File: config.mk
export PLATFORM = asap7
export DESIGN_NAME = nrzi_rx_unstuffer
export DESIGN_NICKNAME = d
export VERILOG_FILES = /design/src/rtl/nrzi_rx_unstuffer.sv
export SDC_FILE = /design/constraint.sdc
export NUM_CORES = 1
export LEC_CHECK = 0
export ABC_AREA = 1
export BUFFER_PORTS_ARGS = -buffer_cell BUFx4_ASAP7_75t_R
export CAP_MARGIN = 20
export CORE_MARGIN = 2
export CORE_UTILIZATION = 40
export CORNER = TC
export DETAILED_ROUTE_END_ITERATION = 16
export GPL_TIMING_DRIVEN = 0
export PLACE_DENSITY_LB_ADDON = 0.1
export REMOVE_ABC_BUFFERS = 1
export SETUP_SLACK_MARGIN = 50.0
export SYNTH_ARGS = -nofsm -noshare
export SYNTH_HDL_FRONTEND = slang
export SYNTH_SLANG_ARGS = --single-unit
export TNS_END_PERCENT = 30
File: constraint.sdc
# times in ps, capacitances in fF
create_clock -name clk -period 270 [get_ports clk]
set_clock_uncertainty 20 [all_clocks]
set_input_delay 54 -clock clk [delete_from_list [all_inputs] [get_ports clk]]
set_output_delay 54 -clock clk [all_outputs]
set_load 5 [all_outputs]
File: src/rtl/nrzi_rx_unstuffer.sv
// nrzi_rx_unstuffer: USB receive front end bit decoder.
// NRZI-decodes the sampled dp/dm pair, removes stuffed zeros after STUFF_LEN
// consecutive ones, flags stuffing/framing violations and detects SE0-based EOP.
// Optional feature macro: NRZI_SYNC_DETECT_EN adds a SYNC state that matches
// the 00000001 sync pattern before payload bits are passed, plus a sync_found pulse.
module nrzi_rx_unstuffer #(
    parameter int STUFF_LEN    = 6,
    parameter int EOP_SE0_BITS = 2,
    parameter bit IDLE_DP      = 1'b1
) (
    input  logic clk,
    input  logic rst,
    input  logic en,
    input  logic dp_in,
    input  logic dm_in,
    output logic d_orig,
    output logic d_valid,
    output logic d_edge,
    output logic stuff_drop,
    output logic stuff_err,
    output logic eop,
`ifdef NRZI_SYNC_DETECT_EN
    output logic sync_found,
`endif
    output logic rx_active
);

    localparam int OW = $clog2(STUFF_LEN + 1);
    localparam int SW = $clog2(EOP_SE0_BITS + 1);
    localparam logic [OW-1:0] ONES_MAX = OW'(STUFF_LEN);
    localparam logic [SW-1:0] SE0_MAX  = SW'(EOP_SE0_BITS);
    localparam logic          IDLE_LVL = IDLE_DP;

    localparam logic [1:0] S_IDLE   = 2'd0;
    localparam logic [1:0] S_ACTIVE = 2'd1;
    localparam logic [1:0] S_ERROR  = 2'd2;
`ifdef NRZI_SYNC_DETECT_EN
    localparam logic [1:0] S_SYNC   = 2'd3;
`endif

    function automatic logic [OW-1:0] sat_ones(input logic [OW-1:0] v);
        return (v >= ONES_MAX) ? ONES_MAX : v + OW'(1);
    endfunction

    function automatic logic [SW-1:0] sat_se0(input logic [SW-1:0] v);
        return (v >= SE0_MAX) ? SE0_MAX : v + SW'(1);
    endfunction

    logic [1:0]    state, state_p0;
    logic          prev_dp, prev_dp_p0;
    logic [OW-1:0] ones_cnt, ones_p0;
    logic [SW-1:0] se0_cnt, se0_p0;
    logic          d_orig_p0, vld_p0, edge_p0, drop_p0, err_p0, eop_p0, act_p0;
    logic          line_se0, line_edge, line_bit;
`ifdef NRZI_SYNC_DETECT_EN
    logic [2:0]    sync_cnt, sync_cnt_p0;
    logic          sync_p0;
`endif

    // Both-low and both-high line states carry no data and are handled as SE0.
    assign line_se0  = (dp_in == dm_in);
    assign line_edge = dp_in ^ prev_dp;
    assign line_bit  = ~line_edge;

    // Decode decision for the current sample; EOP/framing check wins over data decode.
    always_comb begin
        state_p0   = state;
        prev_dp_p0 = prev_dp;
        ones_p0    = ones_cnt;
        se0_p0     = se0_cnt;
        d_orig_p0  = d_orig;
        vld_p0     = 1'b0;
        edge_p0    = 1'b0;
        drop_p0    = 1'b0;
        err_p0     = 1'b0;
        eop_p0     = 1'b0;
`ifdef NRZI_SYNC_DETECT_EN
        sync_cnt_p0 = sync_cnt;
        sync_p0     = 1'b0;
`endif
        if (en) begin
            if (line_se0) begin
                ones_p0 = '0;
                if (state == S_ACTIVE || state == S_ERROR) begin
                    se0_p0 = sat_se0(se0_cnt);
                end
`ifdef NRZI_SYNC_DETECT_EN
                if (state == S_SYNC) begin
                    state_p0 = S_IDLE;
                end
`endif
            end else begin
                edge_p0    = line_edge;
                prev_dp_p0 = dp_in;
                case (state)
                    S_IDLE: begin
                        ones_p0 = '0;
                        if (line_edge) begin
`ifdef NRZI_SYNC_DETECT_EN
                            // The first K is the first sync zero.
                            state_p0    = S_SYNC;
                            sync_cnt_p0 = 3'd1;
`else
                            state_p0  = S_ACTIVE;
                            d_orig_p0 = 1'b0;
                            vld_p0    = 1'b1;
`endif
                        end
                    end
                    S_ACTIVE, S_ERROR: begin
                        if (se0_cnt != '0) begin
                            // First non-SE0 sample after SE0: never data.
                            se0_p0  = '0;
                            ones_p0 = '0;
                            if (se0_cnt >= SE0_MAX && dp_in == IDLE_LVL) begin
                                eop_p0     = 1'b1;
                                state_p0   = S_IDLE;
                                prev_dp_p0 = IDLE_LVL;
                            end else begin
                                err_p0   = 1'b1;
                                state_p0 = S_ERROR;
                            end
                        end else if (state == S_ACTIVE) begin
                            if (ones_cnt == ONES_MAX) begin
                                ones_p0 = '0;
                                if (line_bit) begin
                                    err_p0   = 1'b1;
                                    state_p0 = S_ERROR;
                                end else begin
                                    drop_p0 = 1'b1;
                                end
                            end else begin
                                d_orig_p0 = line_bit;
                                vld_p0    = 1'b1;
                                ones_p0   = line_bit ? sat_ones(ones_cnt) : '0;
                            end
                        end else begin
                            ones_p0 = '0;
                        end
                    end
`ifdef NRZI_SYNC_DETECT_EN
                    S_SYNC: begin
                        if (line_bit == (sync_cnt == 3'd7)) begin
                            if (sync_cnt == 3'd7) begin
                                sync_p0  = 1'b1;
                                state_p0 = S_ACTIVE;
                                ones_p0  = OW'(1);
                            end else begin
                                sync_cnt_p0 = sync_cnt + 3'd1;
                                ones_p0     = '0;
                            end
                        end else begin
                            state_p0 = S_IDLE;
                            ones_p0  = '0;
                        end
                    end
`endif
                    default: begin
                        state_p0 = S_IDLE;
                        ones_p0  = '0;
                        se0_p0   = '0;
                    end
                endcase
            end
        end
        act_p0 = (state_p0 == S_ACTIVE) || (state_p0 == S_ERROR);
    end

    // State, counters and registered outputs.
    always_ff @(posedge clk or posedge rst) begin
        if (rst) begin
            state      <= S_IDLE;
            prev_dp    <= IDLE_LVL;
            ones_cnt   <= '0;
            se0_cnt    <= '0;
            d_orig     <= 1'b0;
            d_valid    <= 1'b0;
            d_edge     <= 1'b0;
            stuff_drop <= 1'b0;
            stuff_err  <= 1'b0;
            eop        <= 1'b0;
            rx_active  <= 1'b0;
`ifdef NRZI_SYNC_DETECT_EN
            sync_cnt   <= 3'd0;
            sync_found <= 1'b0;
`endif
        end else begin
            state      <= state_p0;
            prev_dp    <= prev_dp_p0;
            ones_cnt   <= ones_p0;
            se0_cnt    <= se0_p0;
            d_orig     <= d_orig_p0;
            d_valid    <= vld_p0;
            d_edge     <= edge_p0;
            stuff_drop <= drop_p0;
            stuff_err  <= err_p0;
            eop        <= eop_p0;
            rx_active  <= act_p0;
`ifdef NRZI_SYNC_DETECT_EN
            sync_cnt   <= sync_cnt_p0;
            sync_found <= sync_p0;
`endif
        end
    end

endmodule

==> results of run 1 <==
what timing repair did:
action,CTS,global route
pin swaps,4,5
gates resized for setup,2,1
setup buffers,7,2
setup endpoints to repair,13,20
where the power goes:
part | switching, mW | internal (mW)
Sequential | 0.0134 | 0.0734
Combinational | 0.0870 | 0.0597
Clock | 0.0201 | 0.0151
Total | 0.120 | 0.148
area by class of cell:
cell class | instances | area [µm²] | share of cell area
flip-flops and latches | 15 | 5.69 | 0.347
well taps | 40 | 1.17 | 0.0711
multi-input cells | 56 | 5.92 | 0.361
inverters | 16 | 0.773 | 0.0471
clock buffers | 4 | 0.292 | 0.0178
repair buffers | 20 | 1.91 | 0.116
tie cells | 15 | 0.656 | 0.0400
worst register-to-register path, stage delays in order, from the launching register on:
cell,delay (ps)
DFFASRHQNx1,78
NAND2x1,25
NOR2x1,28
NAND2x1,22
OR3x1,40
AOI21x1,15
stage by stage:
stage	instance area [µm²]	util
after floorplan	12.9	-
after global placement	15.2	0.512
after detailed placement	15.2	0.512
after CTS	16.2	0.544
after global routing	16.4	0.551
final	16.4	0.551
layout by cell type, fill, tap and decap left out:
cell type,netlist,final
AND2x2,1,1
AND3x1,1,1
AND4x1,1,1
AND4x2,1,1
AO21x1,2,2
AOI21x1,7,7
BUFx2,1,4
BUFx3,0,9
BUFx4,0,11
DFFASRHQNx1,15,15
INVx1,15,13
INVx2,0,2
INVx4,1,1
NAND2x1,11,10
NAND2x2,1,2
NOR2x1,10,10
NOR2x2,2,2
OA21x2,2,2
OAI21x1,6,6
OR3x1,7,7
TIEHIx1,1,15
XNOR2x1,2,2
XOR2x1,1,1
XOR2x2,1,1
state kept, by name (all words and copies together) (netlist names):
signal and cells:
d_edge 1, d_orig 1, d_valid 1, eop 1, ones_cnt 3, prev_dp 1
rx_active 1, se0_cnt 2, state 2, stuff_drop 1, stuff_err 1
cells by family after synthesis:
logic type | after synthesis
flops | 15
buf+inv | 18
xor+xnor | 4
compound gates | 17
simple gates | 35
other cells | 1
path summary, 6_finish.rpt:
path	start	to	slack, ps
setup / recovery	state[1]	ones_cnt[0]	25
hold / removal	en	ones_cnt[2]	9
setup reg to reg	state[1]	ones_cnt[0]	25
hold reg to reg	d_orig	d_orig	35
max in group asynchronous	rst	prev_dp	144
min in group asynchronous	rst	rx_active	25
per-layer routing:
metal	global-route usage	wire, µm
M2	0.0579	80
M3	0.0540	92
M4	0.0158	16
M5	0.0146	6
M6	0	0
M7	0	0
==> flow_summary.json, run 1 <==
{
  "numCtsBuffers": 3,
  "synthAdderAreaFrac": 0,
  "slew_viol_final": 0,
  "viasPerCell": 4.78,
  "worstMarginPinSlew_ps": 131,
  "first_pass_iters": 2,
  "start_util": 0.422,
  "synth_cells": 90,
  "hold_class": "in2reg",
  "overflow": 0,
  "dpl_worst_slack_ps": 2.36,
  "yosysUniqueCellTypes": 22,
  "clock_latency_ps": 43,
  "crit_fanout": 4,
  "ys_seq_area_frac": 0.453,
  "p_total_mw": 0.269,
  "vias": 794,
  "grt_max_degree": 16,
  "synth_compound_area_frac": 0.151,
  "synthFlopType": "DFFASRHQNx1",
  "crit_type": "reg2reg",
  "synthSimpleGateAreaFrac": 0.261,
  "htree_levels": 1,
  "synth_area_per_cell_um2": 0.139,
  "portBuffers": 11,
  "fin_crit_ps": 245,
  "fin_crit_sh": 0.907,
  "hold_violations": 0,
  "r2r_cells": 5,
  "max_freq_ghz": 4.09,
  "wirelength_um": 195,
  "synth_seq_cells": 15,
  "holdPathStages": 2,
  "endpoint_kind": "flop",
  "finalSetupTns_ps": 0,
  "synth_comb_area_leader": "simple AND/OR/NAND/NOR gates",
  "grt_use_total": 0.0289,
  "nNetsFinal": 132,
  "clk_pin_slew_ps": 26,
  "core-area_um2": 29.7,
  "hpwlAfterDp_um": 159,
  "fp.dieW_um": 9.60,
  "die_h_um": 9.60,
  "ant_nets": 0,
  "grt_pass1_wl_um": 331,
  "wl_per_cell_um": 1.17,
  "ys_top_cells_by_count": "DFFASRHQNx1 (15), INVx1 (15), NAND2x1 (11)",
  "syn2layout_area_growth_pct": 30.7,
  "yosys_warnings": 1,
  "startpoint_type": "flop",
  "yosysTopAreaCell": "DFFASRHQNx1",
  "cpMostUsedCell": "NAND2x1",
  "worst_path_max_delay_cell": "DFFASRHQNx1",
  "setup-violations-final": 0,
  "cts.sinks": 15,
  "core.rowCount": 20,
  "setup_ws_ps": 25.2,
  "critical_path.max_stage_delay_ps": 78,
  "layoutNonFillerInstCount": 166,
  "slew_headroom": 0.592,
  "cp.arrival_ps": 250,
  "rsz0062_at_grt": "yes",
  "synth_top_area_share": 0.453,
  "synthTopCellsByArea": "DFFASRHQNx1 (45%), NAND2x1 (7.7%), NOR2x1 (7.0%), AOI21x1 (6.5%), OAI21x1 (5.6%)",
  "cpLargestDelayFamily": "simple AND/OR/NAND/NOR gates",
  "max-vdd-ir-drop_mv": 7.64,
  "syn_area_um2": 12.6,
  "ios": 12,
  "cap_violations": 0,
  "num-fill-cells": 175,
  "worst-path-buf-inv": 0,
  "n_antenna_cell": 0,
  "required_ps": 275,
  "synth_xor_area_frac": 0.0546,
  "gp_congestion": 0.486,
  "path_cells": "NAND2x1, NOR2x1, NAND2x1, OR3x1, AOI21x1",
  "holdBufCountCts": 0,
  "cts_tree": "done",
  "status": "finished clean",
  "root_buffer": "BUFx2",
  "p_leak_nw": 11.6,
  "worstSetupPathDepth": 5,
  "cts_max_path_buffers": 2,
  "async_flop_share": 1.00,
  "hold_ws_ps": 8.62,
  "grt_pass1_vias": 771,
  "drt_iter0_drc": 1,
  "die_area_um2": 92.2,
  "place_inst": 153,
  "power_density_mw_per_mm2": 16400,
  "drc": 0,
  "layout-drive-gt1-share": 0.286
}
Power figures use the tool's default switching activity.
==> run 2: changes to the inputs <==
--- a/config.mk
+++ b/config.mk
@@ -5,7 +5,7 @@
 export SDC_FILE = /design/constraint.sdc
 export NUM_CORES = 1
 export LEC_CHECK = 0
-export ABC_AREA = 1
+export ABC_AREA = 0
 export BUFFER_PORTS_ARGS = -buffer_cell BUFx4_ASAP7_75t_R
 export CAP_MARGIN = 20
 export CORE_MARGIN = 2
==> run 2 against run 1 <==
  * Final cell count down 2.4%
  * Sequential power about the same
  * Flip-flop and latch count unchanged
  * Routed wire length up 7.2%
  * Die area down 0.27%
  * Register-to-register slack worse by 12 ps
  * Sequential share of layout area up 0.31 points
  * Cell area down 0.89%
  * Hold slack better by 1.2 ps
  * Synthesized cell count down 2.2%
  * Utilization down 0.49 points
  * Largest cell class is now registers
  * Largest power group unchanged
==> flow_summary.json, run 2 <==
{
  "core-area_um2": 29.7,
  "fp.dieW_um": 9.59,
  "clk_pin_slew_ps": 27,
  "synthFlopType": "DFFASRHQNx1",
  "comb_power_share": 0.616,
  "place_inst": 147,
  "drc": 0,
  "slew_viol_final": 0,
  "yosys_warnings": 1,
  "start_util": 0.420,
  "slew_headroom": 0.596,
  "fin_crit_sh": 0.950,
  "crit_fanout": 3,
  "max_freq_ghz": 3.90,
  "first_pass_iters": 2,
  "clkPwrFrac": 0.112,
  "critical_path.max_stage_delay_ps": 70,
  "vias": 828,
  "ys_seq_area_frac": 0.455,
  "die_area_um2": 91.9,
  "fin_area_um2": 16.3,
  "viasPerCell": 5.11,
  "synthTopCellsByArea": "DFFASRHQNx1 (46%), INVx1 (6.0%), AND3x1 (4.2%), OR3x1 (4.2%), BUFx6f (3.5%)",
  "startpoint_type": "flop",
  "die_h_um": 9.59,
  "place_area_um2": 14.7,
  "cp.arrival_ps": 263,
  "core.rowCount": 20,
  "endpoint_kind": "flop",
  "p_leak_nw": 11.2,
  "n_antenna_cell": 0,
  "synth_cells": 88,
  "yosysUniqueCellTypes": 27,
  "max-vdd-ir-drop_mv": 7.65,
  "fin_crit_ps": 257,
  "cts.sinks": 15,
  "htree_levels": 1,
  "synth_top_area_share": 0.455,
  "final_common_cell": "INVx1",
  "rsz0062_at_grt": "yes",
  "worst_path_max_delay_cell": "DFFASRHQNx1",
  "top_register": "ones_cnt",
  "dpl_worst_slack_ps": -12.6,
  "hpwlAfterDp_um": 151,
  "largest_reg_flops": 3,
  "wl_per_cell_um": 1.29,
  "cpLargestDelayFamily": "flip-flops",
  "hold_class": "in2reg",
  "setup-violations-final": 0,
  "p_sw_frac": 0.391,
  "worstMarginPinSlew_ps": 129,
  "power_density_mw_per_mm2": 19700,
  "portBuffers": 11,
  "async_flop_share": 1.00,
  "overflow": 0,
  "nNetsFinal": 128,
  "ios": 12,
  "worst-path-buf-inv": 0,
  "synth_seq_cells": 15,
  "grt_pass1_wl_um": 346,
  "clock_latency_ps": 43,
  "power.switching_mw": 0.125,
  "cts_tree": "done",
  "grt_use_total": 0.0290,
  "layout-drive-gt1-share": 0.361,
  "cap_violations": 0,
  "wirelength_um": 209,
  "status": "finished clean",
  "ant_nets": 0,
  "p_total_mw": 0.320,
  "root_buffer": "BUFx2",
  "yosysMostFrequentCell": "INVx1",
  "required_ps": 276,
  "grt_pass1_vias": 796,
  "syn2layout_area_growth_pct": 30.1,
  "syn_area_um2": 12.5,
  "yosysTopAreaCell": "DFFASRHQNx1",
  "cts_max_path_buffers": 2,
  "hold_violations": 0,
  "holdBufCountCts": 0,
  "path_cells": "XNOR2x1, OR4x2, OA21x2, OAI21x1, XOR2x1",
  "ys_top_cells_by_count": "INVx1 (17), DFFASRHQNx1 (15), AND3x1 (6), OR3x1 (6), OA21x2 (4)",
  "seq_power_share": 0.271,
  "crit_type": "reg2reg",
  "gp_congestion": 0.481,
  "intPower_mw": 0.195,
  "drt_iter0_drc": 42,
  "top_regs": "ones_cnt x3, se0_cnt x2, state x2",
  "synth_area_per_cell_um2": 0.142,
  "most-common-layout-cells": "INVx1 (17), DFFASRHQNx1 (15), TIEHIx1 (15)",
  "numCtsBuffers": 3,
  "setup_ws_ps": 13.4,
  "grt_max_degree": 16,
  "layoutNonFillerInstCount": 162
}
==> run 2: area by class of cell <==
type | instances | area [µm²]
clock buffers | 4 | 0.292
fillers | 168 | 13.5
inverters | 17 | 0.744
multi-input cells | 49 | 5.51
flip-flops and latches | 15 | 5.69
well taps | 40 | 1.17
tie cells | 15 | 0.656
repair buffers | 22 | 2.20
==> run 2: cell families after synthesis <==
kind of cell | Yosys count | share of synthesized area
flops | 15 | 0.455
simple gates | 24 | 0.175
buf+inv | 23 | 0.114
other cells | 1 | 0.00350
xor+xnor | 6 | 0.0805
compound gates | 19 | 0.172
==> run 2: per-layer routing <==
layer	track usage	wire length [µm]
M3	0.0537	105
M4	0.0158	17
M5	0.00775	3
M7	0	0
M2	0.0649	83
M6	0	0
==> run 2: worst register-to-register path, delay by kind of cell (launching register included) <==
| kind | cells | stage delay, ps |
|---|---|---|
| XOR/XNOR | 2 | 56 |
| AND/OR/NAND/NOR | 1 | 48 |
| flip-flops | 1 | 70 |
| AO/OA/AOI/OAI | 2 | 47 |
==> run 2: through the flow <==
step,hold slack (ps),setup TNS [ps],util
after CTS,9.14,0,0.544
final,9.85,0,0.547
after floorplan,30.2,0,-
after global routing,9.00,0,0.547
after global placement,47.4,-16.8,0.495
after detailed placement,47.2,-16.5,0.495
==> run 2: repair_timing <==
item                       CTS  global route
setup endpoints to repair   13            16
setup buffers               10             1
gates resized for setup      3             0
hold endpoints to repair     0             0
pin swaps                    8             8
==> run 2: path summary, 6_finish.rpt <==
check                       startpoint     endpoint  slack, ps  cells past startpoint
max reg2reg                    prev_dp    rx_active         13                      5
min                                 en  ones_cnt[1]         10                      2
max                            prev_dp    rx_active         13                      5
max in group asynchronous          rst      prev_dp        146                      2
min in group asynchronous          rst       d_orig         25                      2
min reg2reg                ones_cnt[2]  ones_cnt[2]         47                      1
==> run 2: power by group through the flow <==
stage / Combinational (mW) / Sequential [mW] / Clock [mW]
detailed placement: 0.145 / 0.0990 / 0
CTS: 0.195 / 0.0867 / 0.0371
global route: 0.206 / 0.0880 / 0.0393
global placement: 0.144 / 0.0992 / 0
finish: 0.197 / 0.0870 / 0.0360
floorplan: 0.121 / 0.0964 / 0
